File: src/rtl/counter_pkg.sv
// ----------------------------------------------------------------------------
// counter_pkg
//
// Purpose:
//   Shared definitions for the counter project. This package holds the
//   direction encoding of the up/down counters and a parameter legality
//   macro. Every counter block uses the macro to reject a WIDTH/MODULUS/
//   RESET_VAL combination that cannot be built.
//
// Contents:
//   COUNTER_PARAMS_LEGAL(w, m, r) : macro, true when 2 <= w <= 16,
//                                   2 <= m <= 2**w and r < m
//   DIR_UP / DIR_DOWN             : encoding of the 'up' input
// ----------------------------------------------------------------------------

`ifndef COUNTER_PKG_MACROS
`define COUNTER_PKG_MACROS

// The macro lives outside the package because macros are text
// substitutions and cannot be imported. It is written as one expression so
// that it can feed a localparam directly.
`define COUNTER_PARAMS_LEGAL(w, m, r) \
    (((w) >= 2) && ((w) <= 16) && ((m) >= 2) && ((m) <= (1 << (w))) && \
     ((r) >= 0) && ((r) < (m)))

`endif

package counter_pkg;

    // Encoding of the 'up' port. A cascaded stage and its driver share these
    // constants, so the two always agree on which level counts up.
    localparam logic DIR_UP   = 1'b1;
    localparam logic DIR_DOWN = 1'b0;

endpackage : counter_pkg

File: src/rtl/mod_step_unit.sv
// ----------------------------------------------------------------------------
// mod_step_unit
//
// Purpose:
//   Combinational modulo-MODULUS step. Given the present count, it computes
//   the next count after one increment or decrement by (step + cin). It also
//   reports whether that move crossed the modulus boundary.
//
// Parameters:
//   WIDTH    : bit width of count and step
//   MODULUS  : count range 0 .. MODULUS-1
//
// Ports:
//   count      in  WIDTH  present count (always < MODULUS)
//   step       in  WIDTH  increment magnitude
//   cin        in  1      extra +1 added to step (cascade carry-in)
//   up         in  1      DIR_UP = add, DIR_DOWN = subtract
//   next_count out WIDTH  count after the move
//   wrap_next  out 1      boundary crossed or a full revolution skipped
// ----------------------------------------------------------------------------

module mod_step_unit
    import counter_pkg::*;
#(
    parameter int WIDTH   = 4,
    parameter int MODULUS = 16
) (
    input  logic [WIDTH-1:0] count,
    input  logic [WIDTH-1:0] step,
    input  logic             cin,
    input  logic             up,
    output logic [WIDTH-1:0] next_count,
    output logic             wrap_next
);

    // The arithmetic is done in WIDTH+1 bits. MODULUS can be as large as
    // 2**WIDTH, and step+cin can reach 2**WIDTH, so neither value fits in
    // WIDTH bits.
    localparam logic [WIDTH:0] MOD_W = (WIDTH + 1)'(MODULUS);

    logic [WIDTH:0] step_cin;
    logic [WIDTH:0] inc_w;
    logic [WIDTH:0] count_w;
    logic [WIDTH:0] sum_w;
    logic           skip;

    // Form the effective increment. step+cin is reduced modulo MODULUS.
    // Because the divisor is a constant, the reduction collapses into fixed
    // logic at elaboration time.
    // If step+cin is already MODULUS or more, the counter jumps over at least
    // one whole revolution. That case must raise wrap even when the reduced
    // increment is zero.
    always_comb begin
        step_cin = {1'b0, step} + {{WIDTH{1'b0}}, cin};
        inc_w    = step_cin % MOD_W;
        skip     = (step_cin >= MOD_W);
        count_w  = {1'b0, count};
        sum_w    = count_w + inc_w;
    end

    // Apply the increment in the chosen direction and fold the result back
    // into 0 .. MODULUS-1.
    // Counting up, one conditional subtract is enough: count and inc are both
    // below MODULUS, so their sum is below 2*MODULUS.
    // Counting down, an underflow is repaired by adding MODULUS back. Adding
    // before subtracting keeps the intermediate value non-negative.
    // With MODULUS = 2**WIDTH the same comparisons become plain WIDTH-bit
    // wrap-around, because MOD_W is exactly the carry weight.
    always_comb begin
        next_count = count;
        wrap_next  = 1'b0;
        case (up)
            DIR_UP: begin
                if (sum_w >= MOD_W) begin
                    next_count = WIDTH'(sum_w - MOD_W);
                    wrap_next  = 1'b1;
                end else begin
                    next_count = WIDTH'(sum_w);
                end
            end
            DIR_DOWN: begin
                if (count_w >= inc_w) begin
                    next_count = WIDTH'(count_w - inc_w);
                end else begin
                    next_count = WIDTH'(count_w + MOD_W - inc_w);
                    wrap_next  = 1'b1;
                end
            end
        endcase
        if (skip) begin
            wrap_next = 1'b1;
        end
    end

endmodule : mod_step_unit

File: src/rtl/mod_updown_counter.sv
// ----------------------------------------------------------------------------
// mod_updown_counter
//
// Purpose:
//   Loadable modulo-MODULUS up/down counter and accumulator. On each enabled
//   cycle the count moves by (step + cin) in the chosen direction and wraps
//   modulo MODULUS. Outputs are a registered one-cycle wrap pulse and a
//   sticky overflow flag.
//   Stages cascade by driving an upper stage's cin from a lower stage's wrap.
//   The upper stage then lags the lower one by a single cycle.
//
// Parameters:
//   WIDTH     : count/step/load width (2..16)
//   MODULUS   : count range 0 .. MODULUS-1 (2 .. 2**WIDTH)
//   RESET_VAL : count after reset (< MODULUS)
//
// Ports:
//   clk        in  1      rising-edge clock
//   rst        in  1      synchronous active-high reset, overrides everything
//   en         in  1      count enable
//   load       in  1      synchronous load of load_val (beats en)
//   load_val   in  WIDTH  value to load; out of range saturates to MODULUS-1
//   up         in  1      1 = count up, 0 = count down
//   step       in  WIDTH  increment magnitude
//   cin        in  1      extra +1 to the increment
//   clear_ovf  in  1      clears ovf_sticky unless a set event occurs
//   count      out WIDTH  current count, registered
//   wrap       out 1      one-cycle registered boundary pulse
//   ovf_sticky out 1      set on wrap or illegal load, held until cleared
// ----------------------------------------------------------------------------

module mod_updown_counter
    import counter_pkg::*;
#(
    parameter int WIDTH     = 4,
    parameter int MODULUS   = 16,
    parameter int RESET_VAL = 0
) (
    input  logic             clk,
    input  logic             rst,
    input  logic             en,
    input  logic             load,
    input  logic [WIDTH-1:0] load_val,
    input  logic             up,
    input  logic [WIDTH-1:0] step,
    input  logic             cin,
    input  logic             clear_ovf,
    output logic [WIDTH-1:0] count,
    output logic             wrap,
    output logic             ovf_sticky
);

    localparam bit PARAMS_OK = `COUNTER_PARAMS_LEGAL(WIDTH, MODULUS, RESET_VAL);

    localparam logic [WIDTH:0]   MOD_W   = (WIDTH + 1)'(MODULUS);
    localparam logic [WIDTH-1:0] MAX_W   = WIDTH'(MODULUS - 1);
    localparam logic [WIDTH-1:0] RESET_W = WIDTH'(RESET_VAL);

    // Stop elaboration on a parameter set that cannot work. Examples are a
    // modulus larger than the count width can hold, or a reset value outside
    // the count range.
    generate
        if (!PARAMS_OK) begin : g_bad_params
            $error("mod_updown_counter: illegal WIDTH/MODULUS/RESET_VAL");
        end
    endgenerate

    logic [WIDTH-1:0] step_next;
    logic             step_wrap;
    logic             illegal_load;
    logic             ovf_set;

    // All modulo arithmetic lives in the step unit. This module adds only the
    // registers and the rst > load > en priority on top of it.
    mod_step_unit #(
        .WIDTH   (WIDTH),
        .MODULUS (MODULUS)
    ) u_step (
        .count      (count),
        .step       (step),
        .cin        (cin),
        .up         (up),
        .next_count (step_next),
        .wrap_next  (step_wrap)
    );

    // Decide whether this cycle sets the sticky flag.
    // A load never counts, so while load is high only an out-of-range
    // load_val can set the flag. Otherwise the flag is set by an enabled
    // step that wraps.
    always_comb begin
        illegal_load = ({1'b0, load_val} >= MOD_W);
        ovf_set      = 1'b0;
        if (load) begin
            ovf_set = illegal_load;
        end else if (en) begin
            ovf_set = step_wrap;
        end
    end

    // State registers.
    // Reset overrides load, en and clear_ovf.
    // Load clamps an out-of-range value to MODULUS-1. That keeps the count
    // inside its range, so the step unit never sees an illegal count.
    // wrap is a one-cycle pulse and drops on any cycle that does not step.
    // For the sticky flag a set event beats clear_ovf in the same cycle, so
    // an overflow is never lost.
    always_ff @(posedge clk) begin
        if (rst) begin
            count      <= RESET_W;
            wrap       <= 1'b0;
            ovf_sticky <= 1'b0;
        end else begin
            if (load) begin
                count <= illegal_load ? MAX_W : load_val;
                wrap  <= 1'b0;
            end else if (en) begin
                count <= step_next;
                wrap  <= step_wrap;
            end else begin
                wrap  <= 1'b0;
            end

            if (ovf_set) begin
                ovf_sticky <= 1'b1;
            end else if (clear_ovf) begin
                ovf_sticky <= 1'b0;
            end
        end
    end

endmodule : mod_updown_counter
File: config.mk
export PLATFORM = asap7
export DESIGN_NAME = mod_updown_counter
export DESIGN_NICKNAME = d
export VERILOG_FILES = /design/src/rtl/counter_pkg.sv /design/src/rtl/mod_step_unit.sv /design/src/rtl/mod_updown_counter.sv
export SDC_FILE = /design/constraint.sdc
export NUM_CORES = 1
export LEC_CHECK = 0
export ABC_AREA = 0
export BUFFER_PORTS_ARGS = -buffer_cell BUFx2_ASAP7_75t_R
export CELL_PAD_IN_SITES_DETAIL_PLACEMENT = 1
export CELL_PAD_IN_SITES_GLOBAL_PLACEMENT = 1
export CORE_MARGIN = 1.2
export CORE_UTILIZATION = 40
export CORNER = TC
export CTS_CLUSTER_SIZE = 20
export DETAILED_ROUTE_END_ITERATION = 10
export PLACE_DENSITY = 0.79
export SETUP_SLACK_MARGIN = 15.0
export SLEW_MARGIN = 20
export SYNTH_ARGS = -nofsm -noshare
export SYNTH_HDL_FRONTEND = slang
export SYNTH_HIERARCHICAL = 1
export SYNTH_MINIMUM_KEEP_SIZE = 0
export SYNTH_SLANG_ARGS = --single-unit
export TNS_END_PERCENT = 1
File: constraint.sdc
# times in ps, capacitances in fF
create_clock -name clk -period 960 [get_ports clk]
set_input_delay 96 -clock clk [delete_from_list [all_inputs] [get_ports clk]]
set_output_delay 96 -clock clk [all_outputs]
set_load 10 [all_outputs]
# ---- Word-level counts from Yosys, hierarchy flattened
# Cells that the tools add are included.
dict set report op_classes {
  n_addsub 6
  n_lt_le_gt_ge 3
  muxes 13
  bitwise 1
  reduce_logical 2
}
# cell n
set op_table {}
lappend op_table {{4-bit two-way mux} 4}
lappend op_table {{5-bit greater-or-equal comparator (second input constant)} 2}
lappend op_table {{4-bit case mux with 2 select lines} 1}
lappend op_table {{4-bit subtractor} 2}
lappend op_table {{1-bit two-way mux} 7}
lappend op_table {{4-bit by 1-bit adder with 5-bit output} 1}
lappend op_table {{4-bit by 4-bit adder with 5-bit output} 1}
lappend op_table {{4-bit by 1-bit adder with 4-bit output (second input constant)} 1}
lappend op_table {{4-bit greater-or-equal comparator} 1}
lappend op_table {{2-bit nonzero test} 2}
lappend op_table {{4-bit by 1-bit subtractor with 4-bit output (second input constant)} 1}
lappend op_table {{1-bit case mux with 2 select lines} 1}
lappend op_table {{1-bit NOT} 1}
dict set report totals {
  reg_bits 6
  input_bits 15
}

# ---- Depth between registers and ports, before layout
dict set report logic_depth {
  ltp_word 9
  mapped_depth 11
  depth_no_buf 10
}

# ---- By module
# The synthesis kept the hierarchy.
# mod instances cells_per_inst area_each_um2 seq_area_each_um2
set by_module_without_submodules {}
lappend by_module_without_submodules {mod_step_unit 1 57 6.955 0.000}
lappend by_module_without_submodules {mod_updown_counter 1 35 4.126 1.750}

# ---- Worst setup path before layout
# OpenSTA, ideal clock, no wires.
dict set report synth_path {
  path_kind {reg-to-reg}
  from {reg count[0]}
  to {reg count[3]}
  setup_time_ps 6.8
  arrival_time_ps 376.4
  required_time_ps 953.2
  setup_slack_ps 576.8
  path_stages_with_launch 12
  synth_period_minus_slack_ps 383.2
  cell_sequence {DFFHQNx1 -> INVx1 -> BUFx6f -> OR2x2 -> OA211x2 -> AO21x1 -> AO21x1 -> OA31x2 -> XNOR2x1 -> AND2x2 -> OR3x1 -> OA211x2}
}
dict set report synth_via {
  elab_chain_cells 6
  elab_cells_between_ends 12
  classes_between {5 x add/sub; 2 x order compare; 5 x mux}
}
# item line
set synth_rtl {}
lappend synth_rtl {{start: declaration} mod_updown_counter.sv:48} ;# output logic [WIDTH-1:0] count,
lappend synth_rtl {{start signal: assignment} mod_updown_counter.sv:115} ;# count <= illegal_load ? MAX_W : load_val;
lappend synth_rtl {{start signal: assignment} mod_updown_counter.sv:118} ;# count <= step_next;
lappend synth_rtl {{4-bit by 1-bit adder with 4-bit output or 4-bit by 4-bit adder with 5-bit output (tied branches)} {mod_step_unit.sv:85, mod_step_unit.sv:58}}
lappend synth_rtl {{4-bit subtractor, or another cell as far along} mod_step_unit.sv:85} ;# next_count = WIDTH'(count_w + MOD_W - inc_w);
lappend synth_rtl {{4-bit two-way mux (on tied branches)} {mod_step_unit.sv:82, mod_step_unit.sv:74}}
lappend synth_rtl {{4-bit case mux with 2 select lines *} mod_step_unit.sv:72} ;# case (up)
lappend synth_rtl {{net step_next[3]} mod_updown_counter.sv:68} ;# logic [WIDTH-1:0] step_next;
lappend synth_rtl {{4-bit two-way mux *} mod_updown_counter.sv:117} ;# end else if (en) begin
lappend synth_rtl {{4-bit two-way mux *} mod_updown_counter.sv:114} ;# if (load) begin
# Mark *: on every way through the listed nets, which the timed path passes. The rest lies on a longest branch. The select of a mux whose other input is x is not followed.
# A chain may end at the register's enable or synchronous reset.

# ---- Final worst setup path
# Ends and elaborated chain as after synthesis.

==> impl_metrics.tcl <==
set metrics [dict create \
    areaGrowthSynthToFinish_pct 17.4 \
    nFillCells 192 \
    synth_ff_type "DFFHQNx1" \
    drtAntennaViolNets 0 \
    rr_worst_depth 10 \
    fin_crit_ps 357 \
    period_share_pct 37.2 \
    cts.sinks 6 \
    syn_inst 92 \
    synth.area.top_cells "DFFHQNx1, XNOR2x2, AND2x2, BUFx6f, OR3x1" \
    io_buffer_count 20 \
    post-cts-setup-buffer-count 0 \
    power_density_nw_per_um2 2510 \
    grt_pass1_vias 893 \
    nNetsFinal 126 \
    synth_area_um2 11.1 \
    clk_latency_ps 36 \
    crit_end "count[3]" \
    cts.repair.resized 0 \
    hold_class "flop to flop" \
    num_rows 18 \
    final.setup_skew_ps 1.60 \
    synth_area_leader_cell "DFFHQNx1" \
    p_clk_share_pct 17.6 \
    max-vdd-ir-drop_uv 1030 \
    dpl.hpwl_um 176 \
    ys_seq_elements 6 \
    intPower_mw 0.0208 \
    critical_path_class "flop to flop" \
    tightest_slew_ps 70.6 \
    cts_tree "done" \
    p_leak_nw 9.54 \
    firstDrtPassIters 2 \
    fin_tns_setup_ps 0 \
    io_pins 21 \
    post-synth-top-count-cell "INVx1" \
    async_flop_share_pct 0 \
    r2r-end "count[3]" \
    clk_pin_slew_ps 12 \
    finalHoldViolations 0 \
    htree_levels 1 \
    diodes 0 \
    yosys.area.top_type_share_pct 15.8 \
    p_sw_share_pct 36.1 \
    finalSetupViolations 0 \
    ctsHoldBuffers 0 \
    grt_pass1_wl_um 369 \
    netlist_top_cells_count "INVx1, AND2x2, XNOR2x2, OR3x1" \
    rsz0062_at_grt "false" \
    grtUsageTotal_pct 4.74 \
    fp.dieArea_um2 58.7 \
    fin_util_pct 51.6 \
    drive_gt1_share_pct 56.0 \
    yosys_warnings 33 \
    fin_area_um2 13.0 \
    cts_root_buffer "BUFx2" \
    drc 0 \
    worstSetupStartpointType "flop" \
    die_h_um 7.66 \
    outcome "finished, final reports clean" \
    routedWlPerCell_um 1.41 \
    avgSynthCellArea_um2 0.120 \
    p_sw_mw 0.0118 \
    grt_max_degree 11 \
    dpl_cell_area_um2 12.8 \
    die_w_um 7.66 \
    synth_cell_types 27 \
    cp-end-kind "flop" \
    clockBufferDepth 2 \
    drtIter0Drc 16 \
    required_ps 991 \
    start_util_pct 44.0 \
    crit_arrival_ps 388 \
    reg2reg_from "count[0]" \
    core_area_um2 25.2 \
    synthesis.nets 107 \
    reg2reg_slack_ps 603 \
    startpoint "count[0]" \
    finalMaxSlewViolations 0 \
    cts_buffers 3 \
    vias 814 \
    vias_per_cell 5.61 \
    seq_area_frac_synth_pct 15.8 \
    place_congestion 0.455 \
    grt_overflow 0 \
    drv_cap 0 \
    finalWirelength_um 205 \
    p_seq_share_pct 26.3 \
    max_freq_mhz 2800 \
    cp_max_fo 9 \
    p_comb_share_pct 56.1 \
    max_slew_margin_pct 77.9 \
]
-- worst min path at each step --
stage	from	end	slack, ps	cells after the start
after floorplan	count[1]	count[1]	98	3
after global placement	ovf_sticky	ovf_sticky	80	3
after detailed placement	ovf_sticky	ovf_sticky	81	3
after CTS	ovf_sticky	ovf_sticky	82	3
after global routing	ovf_sticky	ovf_sticky	86	3
final	ovf_sticky	ovf_sticky	82	3
-- final cells by class --
type	instances	area, µm²	share of cell area, %
flip-flops and latches	6	1.75	13.5
multi-input cells	66	7.92	60.9
clock buffers	3	0.219	1.68
well taps	36	1.05	8.07
inverters	14	0.612	4.71
repair buffers	20	1.46	11.2
-- metrics by stage --
step / std cells / total power [mW] / hold WS, ps / setup slack (ps)
2_1_floorplan: 92 / 0.0255 / 97.9 / 577
5_1_grt: 145 / 0.0341 / 86.0 / 592
4_1_cts: 145 / 0.0328 / 82.1 / 603
3_3_place_gp: 142 / 0.0270 / 80.1 / 583
3_5_place_dp: 142 / 0.0272 / 81.4 / 580
6_report: 145 / 0.0326 / 81.9 / 603
-- power groups by stage --
stage	combinational [mW]	sequential, mW	clock [mW]
2_1_floorplan	0.0168	0.00870	0
6_report	0.0183	0.00859	0.00573
4_1_cts	0.0184	0.00859	0.00578
5_1_grt	0.0193	0.00862	0.00613
3_5_place_dp	0.0184	0.00876	0
3_3_place_gp	0.0183	0.00875	0
-- layout by cell type (no fill, tap or decap) --
cell      Yosys  final
XOR2x2        1      1
AND3x1        2      2
XNOR2x1       1      1
AND3x2        1      1
MAJx2         1      1
AO31x2        2      2
OA211x2       5      5
OR2x2         3      3
AO21x1        6      6
AO32x1        2      2
DFFHQNx1      6      6
INVx1        14     14
XNOR2x2       9      9
OA31x2        2      2
NAND3x2       1      1
BUFx2         1     23
AND4x2        1      1
OAI21x1       1      1
AND2x2       10     10
AOI221x1      1      1
OR3x1         8      8
NAND2x1       2      2
OA21x2        1      1
AO221x1       1      1
OA33x2        1      1
NOR2x1        4      4
-- critical path, stage by stage (launching register included) --
cell,delay (ps)
DFFHQNx1,58
INVx1,36
OR2x2,34
OA211x2,41
AO21x1,28
AO21x1,22
OA31x2,28
XNOR2x1,20
AND2x2,20
OR3x1,27
OA211x2,36
-- state kept, by name (all words and copies together) (netlist names) --
register / flops
count: 4
ovf_sticky: 1
wrap: 1
-- routing by layer --
metal  global-route usage (%)  wire length, µm
M2                       9.46               75
M3                       9.45               98
M4                       1.34               15
M5                       2.89               15
M6                          0                0
M7                          0                0
-- kinds of logic after synthesis --
logic type                 after synthesis  share of synthesized area [%]
AOI/OAI and AO/OA                       22                           26.7
adders and majority gates                1                           1.18
DFF                                      6                           15.8
buffers and inverters                   20                           12.8
xor gates and xnor gates                11                           16.1
and+or+nand+nor                         32                           27.5
Power figures use the tool's default switching activity.
